===== src/rtl/mushroom_line_fetcher_pkg.sv =====
// rtl/mushroom_line_fetcher_pkg.sv - shared types and constants for the mushroom line fetcher
//
// Purpose : sprite geometry, line-buffer slot type and fetch FSM encoding
//           used by mushroom_line_fetcher and mushroom_slot_match.
// Ports   : none (package)
package mushroom_pkg;

   localparam int SPR_W   = 16;
   localparam int SPR_H   = 16;
   localparam int COORD_W = 10;

   localparam logic [1:0] ST_IDLE  = 2'd0;
   localparam logic [1:0] ST_CHECK = 2'd1;
   localparam logic [1:0] ST_LOAD  = 2'd2;
   localparam logic [1:0] ST_SWAP  = 2'd3;

   typedef enum logic [1:0] {
      IDLE  = ST_IDLE,
      CHECK = ST_CHECK,
      LOAD  = ST_LOAD,
      SWAP  = ST_SWAP
   } fetch_state_t;

   typedef struct packed {
      logic               valid;
      logic [COORD_W-1:0] x;
      logic [SPR_W-1:0]   row;
      logic               flip;
   } slot_t;

   localparam slot_t SLOT_EMPTY = '0;

   // Coordinates are widened by one bit so that a < b shows up in the MSB
   // instead of wrapping back into the 0..15 sprite window.
   function automatic logic [COORD_W:0] coord_diff(input logic [COORD_W-1:0] a,
                                                   input logic [COORD_W-1:0] b);
      return {1'b0, a} - {1'b0, b};
   endfunction

endpackage


===== src/rtl/mushroom_line_fetcher_slot_match.sv =====
// rtl/mushroom_line_fetcher_slot_match.sv - per-slot pixel hit test against draw_x
//
// Purpose : decides whether one line-buffer slot covers the current pixel.
// Ports   : slot    in  slot_t  displayed slot (valid, x, row, flip)
//           draw_x  in  10      current pixel x
//           hit     out 1       combinational hit for this slot
module mushroom_slot_match
   import mushroom_pkg::*;
(
   input  slot_t              slot,
   input  logic [COORD_W-1:0] draw_x,
   output logic               hit
);

   logic [COORD_W:0] dx;
   logic [3:0]       col;

   always_comb begin
      dx  = coord_diff(draw_x, slot.x);
      // 15-dx equals ~dx in 4 bits; xor with flip selects dx for mirrored slots.
      col = ~dx[3:0] ^ {4{slot.flip}};
      hit = slot.valid
            && (draw_x >= slot.x)
            && (dx <= (COORD_W+1)'(SPR_W-1))
            && slot.row[col];
   end

endmodule


===== src/rtl/mushroom_line_fetcher.sv =====
// rtl/mushroom_line_fetcher.sv - per-scanline mushroom sprite scheduler and pixel hit generator
//
// Purpose : on new_line, scans NUM_OBJ objects, fetches ROM rows of those on next_y
//           into a work buffer (up to MAX_PER_LINE), then swaps it into the display
//           buffer used to produce is_mushroom during active video.
// Ports   : Clk, Reset (sync, active high)
//           new_line, next_y          line fetch request and target scanline
//           obj_valid, obj_x, obj_y   packed object table, obj 0 in LSBs
//           obj_flip                  per-object horizontal mirror (MUSHROOM_FLIP_EN only)
//           rom_addr / rom_data       shared sprite ROM row address and row data
//           draw_x, is_mushroom       current pixel x and registered hit
//           fetch_busy, line_ovf      fetch in progress, last line overflowed
// Config  : MUSHROOM_FLIP_EN enables obj_flip and per-slot mirroring.
module mushroom_line_fetcher
   import mushroom_pkg::*;
#(
   parameter int NUM_OBJ      = 8,
   parameter int MAX_PER_LINE = 4
)(
   input  logic                       Clk,
   input  logic                       Reset,
   input  logic                       new_line,
   input  logic [COORD_W-1:0]         next_y,
   input  logic [NUM_OBJ-1:0]         obj_valid,
   input  logic [NUM_OBJ*COORD_W-1:0] obj_x,
   input  logic [NUM_OBJ*COORD_W-1:0] obj_y,
`ifdef MUSHROOM_FLIP_EN
   input  logic [NUM_OBJ-1:0]         obj_flip,
`endif
   output logic [3:0]                 rom_addr,
   input  logic [SPR_W-1:0]           rom_data,
   input  logic [COORD_W-1:0]         draw_x,
   output logic                       is_mushroom,
   output logic                       fetch_busy,
   output logic                       line_ovf
);

   localparam int IDX_W = (NUM_OBJ > 1) ? $clog2(NUM_OBJ) : 1;
   localparam int CNT_W = $clog2(MAX_PER_LINE + 1);
   localparam logic [IDX_W-1:0] LAST_IDX   = IDX_W'(NUM_OBJ - 1);
   localparam logic [CNT_W-1:0] SLOT_LIMIT = CNT_W'(MAX_PER_LINE);

   fetch_state_t       state;
   logic [IDX_W-1:0]   idx;
   logic [COORD_W-1:0] line_y;
   logic [CNT_W-1:0]   work_cnt;
   logic               ovf_work;

   slot_t work_buf [MAX_PER_LINE];
   slot_t disp_buf [MAX_PER_LINE];

   logic [COORD_W-1:0] cur_x;
   logic [COORD_W-1:0] cur_y;
   logic               cur_flip;
   logic [COORD_W:0]   dy;
   logic               obj_hit;
   logic               slot_free;
   logic               last_obj;
   logic [MAX_PER_LINE-1:0] slot_hit;

   always_comb begin
      cur_x     = obj_x[idx*COORD_W +: COORD_W];
      cur_y     = obj_y[idx*COORD_W +: COORD_W];
`ifdef MUSHROOM_FLIP_EN
      cur_flip  = obj_flip[idx];
`else
      cur_flip  = 1'b0;
`endif
      dy        = coord_diff(line_y, cur_y);
      obj_hit   = obj_valid[idx] && (line_y >= cur_y) && (dy <= (COORD_W+1)'(SPR_H-1));
      slot_free = work_cnt < SLOT_LIMIT;
      last_obj  = idx == LAST_IDX;
   end

   always_ff @(posedge Clk) begin
      if (Reset) begin
         state       <= IDLE;
         idx         <= '0;
         line_y      <= '0;
         work_cnt    <= '0;
         ovf_work    <= 1'b0;
         rom_addr    <= '0;
         fetch_busy  <= 1'b0;
         line_ovf    <= 1'b0;
         is_mushroom <= 1'b0;
         for (int s = 0; s < MAX_PER_LINE; s++) begin
            work_buf[s] <= SLOT_EMPTY;
            disp_buf[s] <= SLOT_EMPTY;
         end
      end else begin
         is_mushroom <= |slot_hit;

         case (state)
            CHECK: begin
               if (obj_hit && slot_free) begin
                  rom_addr <= dy[3:0];
                  state    <= LOAD;
               end else begin
                  if (obj_hit)
                     ovf_work <= 1'b1;
                  if (last_obj)
                     state <= SWAP;
                  else
                     idx <= idx + 1'b1;
               end
            end
            LOAD: begin
               // rom_data now reflects the rom_addr registered in CHECK.
               for (int s = 0; s < MAX_PER_LINE; s++) begin
                  if (CNT_W'(s) == work_cnt)
                     work_buf[s] <= '{valid: 1'b1, x: cur_x, row: rom_data, flip: cur_flip};
               end
               work_cnt <= work_cnt + 1'b1;
               if (last_obj) begin
                  state <= SWAP;
               end else begin
                  idx   <= idx + 1'b1;
                  state <= CHECK;
               end
            end
            SWAP: begin
               for (int s = 0; s < MAX_PER_LINE; s++)
                  disp_buf[s] <= work_buf[s];
               line_ovf   <= ovf_work;
               fetch_busy <= 1'b0;
               state      <= IDLE;
            end
            default: ;
         endcase

         // A new_line always (re)starts the scan; placed last so it overrides any
         // in-flight CHECK/LOAD update. The display buffer is only written by SWAP.
         if (new_line) begin
            state      <= CHECK;
            idx        <= '0;
            line_y     <= next_y;
            work_cnt   <= '0;
            ovf_work   <= 1'b0;
            fetch_busy <= 1'b1;
            for (int s = 0; s < MAX_PER_LINE; s++)
               work_buf[s] <= SLOT_EMPTY;
         end
      end
   end

   for (genvar g = 0; g < MAX_PER_LINE; g++) begin : g_slot
      mushroom_slot_match u_match (
         .slot   (disp_buf[g]),
         .draw_x (draw_x),
         .hit    (slot_hit[g])
      );
   end

endmodule


===== config.mk =====
export PLATFORM = ihp-sg13g2
export DESIGN_NAME = mushroom_line_fetcher
export DESIGN_NICKNAME = d
export VERILOG_FILES = /design/src/rtl/mushroom_line_fetcher_pkg.sv /design/src/rtl/mushroom_line_fetcher_slot_match.sv /design/src/rtl/mushroom_line_fetcher.sv
export SDC_FILE = /design/constraint.sdc
export NUM_CORES = 1
export LEC_CHECK = 0
export BUFFER_PORTS_ARGS = -buffer_cell sg13g2_buf_4
export CAP_MARGIN = 20
export CORE_MARGIN = 20
export CORE_UTILIZATION = 48
export CTS_CLUSTER_SIZE = 8
export DETAILED_ROUTE_END_ITERATION = 10
export PLACE_DENSITY = 0.7
export SYNTH_ARGS = -nofsm -noshare
export SYNTH_HDL_FRONTEND = slang
export SYNTH_SLANG_ARGS = --single-unit

===== constraint.sdc =====
create_clock -name Clk -period 2.8 [get_ports Clk]
set_input_delay 0.7 -clock Clk [delete_from_list [all_inputs] [get_ports Clk]]
set_output_delay 0.7 -clock Clk [all_outputs]
set_load 0.03 [all_outputs]

==> results.md, run 1 <==
- Crit path largest cell delay: between 0.3 and 0.4 ns
- Max-fanout violation count: 0
- Die span in y: roughly 260 um
- # nets final: roughly 2100
- Die Footprint: 67840 um2
- Via count: approximately 11000
- Unrepaired setup endpoints after global routing: no
- I/O pin total: 214
- Worst Skew: 0.01050 ns
- Buffers and inverters on the worst path: 1
- Cts hold-fix bufs: 0
- Post-synthesis cell count: between 1000 and 1500
- DR iter-0 viols: approximately 600
- N_diodes: 0
- DP HPWL: between 40000 and 50000 um
- Hold WC Path Type: flip-flop to flip-flop
- Slew HR: 81.78%
- Critical Path Source Type: flip-flop
- Most used DFF post-synth: dfrbpq_1
- Synthesized area: 23330 um2
- Final WS setup: 0.3851 ns
- Largest net degree at the start of global routing: 9
- # setup viols final: 0
- Worst path slowest cell: mux4_1
- Chip Width: around 260 um
- CP Cell Sequence: buf_1 > mux4_1 > mux2_1 > xnor2_1 > nand4_1 > nand3_1 > a21oi_1 > or4_1 > a21oi_2 > mux2_1 > nor2_2
- FP Rows: 57
- Vias per cell: between 5 and 6
- Tapcell count: 0
- CP max FO: 8
- GRT Total Usage: 10.41%
- Avg Synthesized Cell Area: approximately 18 um2
- WS Path Type: flip-flop to flip-flop
- Metal4 Wirelength: between 1500 and 2000 um
- Most frequent CP cell: mux2_1
- CP top delay family: multiplexers
- Fin. max-slew vios: 0
- Yosys top cell by area: dfrbpq_1
- Routed len/inst: about 29 um
- Setup TNS: 0 ns
- First-pass GRT wire length: between 80000 and 90000 um
- Min Clock Period, post-route: 2.415 ns
- Top post-synthesis cells by area: dfrbpq_1 51%, mux4_1 9.6%, a22oi_1 6.0%, nand2_1 4.5%, inv_1 3.9%
- Power Density: around 270 nW/um2
- Detailed Route WL: 54200 um
- CTS Buf Count: 40
- R2r setup slk: 0.39 ns
- CTS max path bufs: 3
- Syn. warnings: 1
- Status: complete, no violations
- Most numerous cell in the Yosys netlist: dfrbpq_1
- Antenna violations before repair: 0
- Worst Path Required: ~3 ns
- Post-synth top cells: 242 x dfrbpq_1, 167 x inv_1, 144 x nand2_1
- Metal2 Routed Length: approximately 30000 um
- FF+latch count, synth: ~240
- DR pass1 iterations: 5
- Final core utilization: a little under two thirds
- Measured slew at the worst slew-check pin: ~0.46 ns
- Total power draw: just over 8 mW
- Maxcap violations: 0
- CTS tree: done
- I/O Buffers: roughly 210
- Critical Path End Type: flip-flop
- Setup slack at placement: around 0.29 ns
- Peak Freq: 0.4141 GHz
- Number of global-route vias before repair: approximately 11000
- Total setup buffers inserted after CTS: 0
- Final hold violation count: 0
- Grt total ovfl: 0
- Gpl congestion: roughly 0.66
- Number of routed nets with antenna violations: 0
- Yosys cell types: 37
- Clock Sinks: 242
- Worst endpoint data arrival time: 2.59 ns
- FILL cells: ~2400
- Sequential area share after synthesis: around half
- Top cell type's share of synthesized area: about half
- PostCTS Resize Cnt: 0
- Clock transition at the registers of the reported paths: roughly 0.030 ns
- Share of cells above drive strength 1: between 10% and 20%
- WL Metal3: approximately 23000 um
- Clock Root Buffer: buf_8
- Tcrit/Tclk final: between 80% and 90%
- Initial Util: between 40% and 50%
- H-tree levels: 3
- Drt drc: 0
- Maximum VDD drop: approximately 6400 uV
- Area Overhead vs Synth: 28.62%
- Skew-Pair Late Insertion Delay: approximately 0.3 ns
- Core Region: around 47000 um2
- P_leak: 1266 nW
-- worst min-delay path: cells and delay by family, from the launching register on --
| kind | cells | cell delay, ns |
|---|---|---|
| AO/OA/AOI/OAI | 1 | 0.04 |
| AND/OR/NAND/NOR | 1 | 0.04 |
| flip-flops | 1 | 0.17 |
-- per-stage QoR --
step / cell area [um2] / cells / hold WS (ns)
3_5_place_dp: 28300 / 1817 / 0.2807
6_report: 30010 / 1859 / 0.2853
3_3_place_gp: 28300 / 1817 / 0.2791
4_1_cts: 30010 / 1859 / 0.2886
5_1_grt: 30010 / 1859 / 0.2983
2_1_floorplan: 25080 / 1570 / 0.2672
-- routing by layer --
layer	part of all wire (%)	track usage [%]	vias up
Metal5	0.0092	0	-
Metal1	-	-	5653
Metal4	3.2	0.1843	2
Metal3	42	15.74	256
Metal2	54	26.93	4879
-- kinds of logic (layout without fill, tap and decap cells) --
family,count (synthesis),after routing,share of synthesized area (%)
buffers and inverters,264,553,7.483
DFF,242,242,50.83
AOI/OAI and AO/OA,298,298,12.80
muxes,94,94,12.37
other,1,242,0.03112
and+or+nand+nor,391,391,14.06
xor gates and xnor gates,39,39,2.427
-- registers in the layout, summed over array words and instances (netlist names) --
name / cells
disp_buf: 108
work_buf: 108
line_y: 10
rom_addr: 4
idx: 3
work_cnt: 3
state: 2
fetch_busy: 1
is_mushroom: 1
line_ovf: 1
ovf_work: 1
-- power breakdown --
part | total [mW] | switching, mW | internal, mW
clock network | 2.96 | 1.01 | 1.94
logic | 0.567 | 0.262 | 0.305
registers | 4.70 | 0.00695 | 4.70
-- cell usage in the layout, fill, tap and decap left out, types with 2 or more instances in the layout --
cell / instances
mux4_1: 59
buf_2: 7
a221oi_1: 4
nor2_1: 58
inv_1: 167
or4_1: 3
mux2_1: 34
a22oi_1: 129
and2_1: 10
nor4_1: 5
nand2_1: 144
or2_1: 3
nand3b_1: 2
a21o_1: 7
buf_4: 213
buf_8: 9
and3_1: 6
buf_16: 33
nor2b_1: 26
nand3_1: 50
dfrbpq_1: 242
nand4_1: 11
nor2_2: 2
o21ai_1: 75
buf_1: 123
xnor2_1: 29
nor3_1: 21
a21oi_1: 82
nand2b_1: 47
xor2_1: 10
tiehi: 242
-- final cells by class --
type                            instances  area, um2  area share [%]
Inverter                              168      916.3           3.054
Sequential cell                       242      11860           39.51
Clock buffer                           42       1709           5.696
Tie cell                              242       1756           5.853
Multi-Input combinational cell        822       9722           32.40
Timing Repair Buffer                  343       4048           13.49
-- final timing paths --
check	from	to	depth (start not counted)
setup / recovery	idx[0]	rom_addr[2]	11
hold / removal	work_buf[0][15]	work_buf[0][15]	2
setup reg to reg	idx[0]	rom_addr[2]	11
hold reg to reg	work_buf[0][15]	work_buf[0][15]	2
Note: power is estimated with default switching activity, not from simulation.
==> inputs of run 2 (changes only) <==
--- a/config.mk
+++ b/config.mk
@@ -7,7 +7,6 @@
 export LEC_CHECK = 0
 export BUFFER_PORTS_ARGS = -buffer_cell sg13g2_buf_4
 export CAP_MARGIN = 20
-export CORE_MARGIN = 20
 export CORE_UTILIZATION = 48
 export CTS_CLUSTER_SIZE = 8
 export DETAILED_ROUTE_END_ITERATION = 10
==> run 2 against run 1 <==
Sequential power about the same. Worst hold slack better by 0.0034 ns. Clock power about the same. Utilization about the same. Largest power group unchanged.
==> results.md, run 2 (synthesized netlist as in run 1, its figures left out) <==
- Status: complete, no violations
- Logic pwr share: 6.9% (about the same)
- Hold path cells: 2 (unchanged)
- Finished Layout Cells: 1858 (-0.054%)
- GRT Total Usage: 10.79% (+0.37 points)
- Metal4 usage: 0.1126% (-0.072 points)
- Maxcap violations: 0 (unchanged)
- Most used routing layer: Metal2
- Tapcell count: 0 (unchanged)
- Detailed Route WL: 54150 um (about the same)
- Fin. max-slew vios: 0 (unchanged)
- N_diodes: 0 (unchanged)
- Routed len/inst: 29.15 um (about the same)
- Antenna violations before repair: 0 (unchanged)
- Setup TNS: 0 ns (unchanged)
- Net switching power: 1.293 mW (+0.80%)
- Cts hold-fix bufs: 0 (unchanged)
- Share of cells above drive strength 1: 14.59% (+0.17 points)
- CTS Buf Count: 40 (unchanged)
- CTS tree: done
- Cell Area, Placed: 28310 um2 (about the same)
- Worst path slowest cell: dfrbpq_1
- Register area: 11860 um2 (unchanged)
- Inst Count DP: 1816 (-0.055%)
- Final hold violation count: 0 (unchanged)
- Crit path largest cell delay: 0.31 ns (about the same)
- Clock power frac: 36.0% (about the same)
- Clock Root Buffer: buf_8
- Skew-Pair Late Insertion Delay: 0.30 ns (about the same)
- Die Footprint: 65260 um2 (-3.8%)
- Top Registers: disp_buf (108), work_buf (108), line_y (10)
- Multi-input gate area in the final layout: 9722 um2 (unchanged)
- Slew HR: 78.27% (-3.5 points)
- CP Cell Sequence: buf_2 > mux2_1 > mux4_1 > a22oi_1 > nand4_1 > and3_1 > nor4_2 > o21ai_1 > a21oi_2 > mux2_1 > nor2_2
- Sequential power share: 57.1% (about the same)
- FILL cells: 2340 (-2.8%)
- Worst Skew: 0.007101 ns (-0.003397 ns)
- Hold WS: 0.2887 ns (+0.003392 ns)
- Critical Path Source Type: flip-flop
- DR pass1 iterations: 5 (unchanged)
- Most frequent CP cell: mux2_1
- Chip Width: 255.5 um (-1.9%)
- Die span in y: 255.5 um (-1.9%)
- Drt drc: 0 (unchanged)
- Design area: 30020 um2 (about the same)
- Metal3 Resource Use GR: 16.97% (+1.2 points)
- Vias per cell: 5.808 (about the same)
- FF-to-FF Start: idx[0]
- WS Path Type: flip-flop to flip-flop
- P_int: 6.947 mW (about the same)
- Initial Util: 49.25% (unchanged)
- # setup viols final: 0 (unchanged)
- Measured slew at the worst slew-check pin: 0.5449 ns (+0.08811 ns)
- I/O Buffers: 213 (unchanged)
- CP max FO: 8 (unchanged)
- Worst endpoint data arrival time: 2.53 ns (-0.06 ns)
- Gpl congestion: 0.6477 (-1.4%)
- CP startpoint: idx[0]
- Power Density: 274.5 nW/um2 (about the same)
- Maximum VDD drop: 9754 uV (+52%)
- Max-fanout violation count: 0 (unchanged)
- Clock transition at the registers of the reported paths: 0.03 ns (about the same)
- Worst R2R Path Depth: 11 (unchanged)
- Metal2 Usage GRT: 27.08% (+0.16 points)
- DP HPWL: 44110 um (-0.40%)
- Largest net degree at the start of global routing: 9 (unchanged)
- # nets final: 2065 (-0.048%)
- Final WS setup: 0.4430 ns (+0.05797 ns)
- Sw Share: 15.69% (+0.10 points)
- I/O pin total: 214 (unchanged)
- Number of routed nets with antenna violations: 0 (unchanged)
- Total power draw: 8.241 mW (+0.14%)
- Peak Freq: 0.4243 GHz (+2.5%)
- Total setup buffers inserted after CTS: 0 (unchanged)
- Worst Path Required: 2.98 ns (about the same)
- Final core utilization: 63.38% (about the same)
- Number of global-route vias before repair: 10960 (-0.82%)
- Unrepaired setup endpoints after global routing: no
- H-tree levels: 3 (unchanged)
- PostCTS Resize Cnt: 0 (unchanged)
- FP Rows: 57 (unchanged)
- First-pass GRT wire length: 80800 um (-0.91%)
- DR iter-0 viols: 586 (-4.9%)
- Stages on worst setup path: 11 (unchanged)
- Min Clock Period, post-route: 2.357 ns (-0.05797 ns)
- Hold wc startpoint: work_buf[0][0]
- Buffers and inverters on the worst path: 1 (unchanged)
- R2r setup slk: 0.44 ns (+0.06 ns)
- Core Region: 47370 um2 (unchanged)
- CTS max path bufs: 3 (unchanged)
- CP top delay family: multiplexers
- Clock Sinks: 242 (unchanged)
- Hold WC Path Type: flip-flop to flip-flop
- Via count: 10790 (+0.0093%)
- Grt total ovfl: 0 (unchanged)
- Critical Path End Type: flip-flop
- Setup slack at placement: 0.3230 ns (+0.03389 ns)
- Tcrit/Tclk final: 84.18% (-2.1 points)
- Most frequent cells in the layout: 242 x dfrbpq_1, 242 x tiehi, 213 x buf_4
- Area Overhead vs Synth: 28.67% (about the same)
- P_leak: 1273 nW (+0.59%)
## run 2: cell types whose count changed in the layout (fill, tap and decap cells not counted)
cell and change:
buf_8 +1, buf_1 -4, buf_2 +2
## run 2: final timing paths
path / end
worst min register to register: work_buf[0][0]
worst max register to register: rom_addr[2]
worst min-delay path: work_buf[0][0]
worst max-delay path: rom_addr[2]
## run 2: metal layers
metal,share of wire [%],vias to the layer above,routed length [um]
Metal3,44,252,23850
Metal4,3.2,0,1713
Metal5,0,-,0
Metal2,53,4874,28580
Metal1,-,5665,-
## run 2: worst reg2reg max path, stage by stage, from the launching register on
cell and delay (ns):
dfrbpq_1 0.31, buf_2 0.22, mux2_1 0.21, mux4_1 0.27, a22oi_1 0.15, nand4_1 0.23, and3_1 0.15, nor4_2 0.13
o21ai_1 0.13, a21oi_2 0.18, mux2_1 0.21, nor2_2 0.04
## run 2: cell type report
class | instances | area share (%)
clock buffer | 42 | 5.694
inverter | 168 | 3.052
multi-input combinational | 822 | 32.38
sequential | 242 | 39.49
tie | 242 | 5.851
timing repair buffer | 342 | 13.53
## run 2: power groups by stage
stage / Sequential [mW] / Combinational (mW) / Clock [mW]
final: 4.70 / 0.569 / 2.97
after global routing: 4.70 / 0.616 / 3.12
after CTS: 4.70 / 0.565 / 2.98
after detailed placement: 4.74 / 0.564 / 0
after global placement: 4.74 / 0.555 / 0
after floorplan: 4.74 / 0.313 / 0
==> inputs of run 3 (changes only) <==
==> constraint.sdc (replaced) <==
create_clock -name Clk -period 2.3 [get_ports Clk]
set_input_delay 0.575 -clock Clk [delete_from_list [all_inputs] [get_ports Clk]]
set_output_delay 0.575 -clock Clk [all_outputs]
set_load 0.03 [all_outputs]
==> run 3 against run 2 <==
Global-route usage rose by 0.24 points. Non-clock buffer count rose by 20. Worst hold slack got worse by 0.0013 ns. Combinational power rose by 26%. Setup slack got worse by 0.26 ns. Register-to-register slack got worse by 0.26 ns. Critical path type unchanged. Critical endpoint is now rom_addr[0]. Highest routed layer is now Metal5.
==> results.md, run 3 (synthesized netlist as in run 1, its figures left out) <==
- Status: complete, no violations
- Critical Path Source Type: flip-flop
- Sequential power share: 57.0% (about the same)
- Chip Width: 255.5 um (unchanged)
- Power Density: 330.9 nW/um2 (+21%)
- Min Clock Period, post-route: 2.122 ns (-0.2351 ns)
- CP Cell Sequence: buf_8 > buf_1 > mux4_1 > mux2_1 > a22oi_1 > o21ai_1 > nor3_1 > a21oi_1 > or4_1 > a21oi_2 > buf_1 > nor2_1 > nor3_1
- Worst hold endpoint: work_buf[0][15]
- # setup viols final: 0 (unchanged)
- Peak Freq: 0.4713 GHz (+11%)
- I/O pin total: 214 (unchanged)
- Fin. max-slew vios: 0 (unchanged)
- Measured slew at the worst slew-check pin: 0.4136 ns (-0.1314 ns)
- Critical Path End Type: flip-flop
- Crit path largest cell delay: 0.24 ns (-0.07 ns)
- Net switching power: 1.570 mW (+21%)
- Area Overhead vs Synth: 30.11%
- Total power draw: 10.04 mW (+22%)
- Maximum VDD drop: 37670 uV (+290%)
- Worst R2R Path Depth: 13 (+2)
- Routed len/inst: 29.38 um (+0.79%)
- CTS Buf Count: 40 (unchanged)
- Most frequent cells in the layout: 242 x dfrbpq_1, 242 x tiehi, 217 x buf_4
- CP top delay family: simple AND/OR/NAND/NOR gates
- Clock Sinks: 242 (unchanged)
- Buffers and inverters on the worst path: 3 (+2)
- Die Footprint: 65260 um2 (unchanged)
- Worst Path Required: 2.46 ns (-0.52 ns)
- Worst endpoint data arrival time: 2.28 ns (-0.25 ns)
- Worst Skew: 0.007488 ns (+0.0003868 ns)
- Maxcap violations: 0 (unchanged)
- FP Rows: 57 (unchanged)
- Clock power frac: 35.9% (about the same)
- CTS max path bufs: 3 (unchanged)
- Max-fanout violation count: 0 (unchanged)
- FF-to-FF Start: idx[0]
- H-tree levels: 3 (unchanged)
- Tapcell count: 0 (unchanged)
- Inst Count DP: 1832 (+0.88%)
- Final hold violation count: 0 (unchanged)
- Number of routed nets with antenna violations: 0 (unchanged)
- DR iter-0 viols: 620 (+5.8%)
- Final core utilization: 64.08% (+0.70 points)
- Top Registers: disp_buf (108), work_buf (108), line_y (10)
- Core Region: 47370 um2 (unchanged)
- First-pass GRT wire length: 82630 um (+2.3%)
- Hold WC Path Type: flip-flop to flip-flop
- DR pass1 iterations: 5 (unchanged)
- WS Path Type: flip-flop to flip-flop
- Largest net degree at the start of global routing: 9 (unchanged)
- Via count: 10940 (+1.3%)
- Reg2reg end: rom_addr[0]
- Skew-Pair Late Insertion Delay: 0.29 ns (about the same)
- Tcrit/Tclk final: 92.25% (+8.1 points)
- Cts hold-fix bufs: 0 (unchanged)
- Clock Root Buffer: buf_8
- Vias per cell: 5.823 (+0.26%)
- # nets final: 2085 (+0.97%)
- Hold path cells: 2 (unchanged)
- Detailed Route WL: 55170 um (+1.9%)
- Share of cells above drive strength 1: 15.44% (+0.86 points)
- Number of global-route vias before repair: 11050 (+0.81%)
- CP max FO: 8 (unchanged)
- FILL cells: 2331 (-0.38%)
- P_leak: 1259 nW (-1.1%)
- Worst path slowest cell: mux4_1
- I/O Buffers: 213 (unchanged)
- Clock transition at the registers of the reported paths: 0.02 ns (about the same)
- CTS tree: done
- Gpl congestion: 0.6404 (-1.1%)
- DP HPWL: 45230 um (+2.6%)
- Antenna violations before repair: 0 (unchanged)
- Drt drc: 0 (unchanged)
- Sw Share: 15.63% (-0.055 points)
- R2r setup slk: 0.18 ns (-0.26 ns)
- Setup TNS: 0 ns (unchanged)
- Finished Layout Cells: 1878 (+1.1%)
- Slew HR: 83.51% (+5.2 points)
- Initial Util: 49.25% (unchanged)
- N_diodes: 0 (unchanged)
- Grt total ovfl: 0 (unchanged)
- Unrepaired setup endpoints after global routing: no
- GRT Total Usage: 11.03% (+0.24 points)
- Hold wc startpoint: work_buf[0][15]
- Logic pwr share: 7.1% (+0.2 points)
- Die span in y: 255.5 um (unchanged)
- P_int: 8.473 mW (+22%)
==> run 3: cell types whose count changed in the layout (fill, tap and decap cells not counted), sizes merged <==
| cell | change |
|---|---|
| buf | +20 |
==> run 3: worst reg2reg max path: stages (launching register included) <==
cell and delay [ns]:
dfrbpq_1 0.21, buf_8 0.11, buf_1 0.13, mux4_1 0.24, mux2_1 0.14, a22oi_1 0.15
o21ai_1 0.08, nor3_1 0.17, a21oi_1 0.10, or4_1 0.23, a21oi_2 0.17, buf_1 0.13
nor2_1 0.04, nor3_1 0.08
==> run 3: metrics by stage <==
stage | hold WS (ns) | instance area [um2] | setup WS (ns)
2_1_floorplan | 0.2672 | 25080 | 0.2028
3_3_place_gp | 0.2783 | 28600 | -0.1037
3_5_place_dp | 0.2824 | 28600 | -0.03204
4_1_cts | 0.2897 | 30310 | 0.08123
5_1_grt | 0.2942 | 30350 | 0.01663
6_report | 0.2873 | 30350 | 0.1781
==> run 3: what timing repair did <==
item	4_1_cts	5_1_grt
setup buffers	0	4
endpoints found under the hold margin	0	0
gates resized for setup	0	4
endpoints found under the setup margin	0	13
==> run 3: how the worst max path moves through the flow <==
stage,end,cells after the start,slack (ns),startpoint
after floorplan,rom_addr[2],10,0.20,obj_y[33]
after global placement,is_mushroom,12,-0.10,draw_x[0]
after detailed placement,is_mushroom,12,-0.03,draw_x[0]
after CTS,work_buf[0][21],7,0.08,idx[0]
after global routing,work_buf[1][21],8,0.02,idx[1]
final,rom_addr[0],13,0.18,idx[0]
==> run 3: final cells by class <==
type                            count  area [um2]  area share (%)
Sequential cell                   242       11860           39.06
Clock buffer                       42        1709           5.631
Timing Repair Buffer              362        4389           14.46
Inverter                          168       916.3           3.019
Multi-Input combinational cell    822        9727           32.05
Tie cell                          242        1756           5.786
==> run 3: routing by layer <==
layer,vias to the layer above,wire (um),GRT usage [%]
Metal5,-,19,0
Metal3,291,23260,16.69
Metal2,4935,29190,27.75
Metal1,5706,-,-
Metal4,4,2693,0.9008
==> run 3: power by group through the flow <==
| stage | registers, mW | clock network, mW | logic (mW) |
|---|---|---|---|
| after detailed placement | 5.77 | 0 | 0.703 |
| after global routing | 5.72 | 3.77 | 0.771 |
| after CTS | 5.73 | 3.62 | 0.705 |
| after floorplan | 5.77 | 0 | 0.381 |
| after global placement | 5.77 | 0 | 0.691 |
| final | 5.73 | 3.60 | 0.715 |
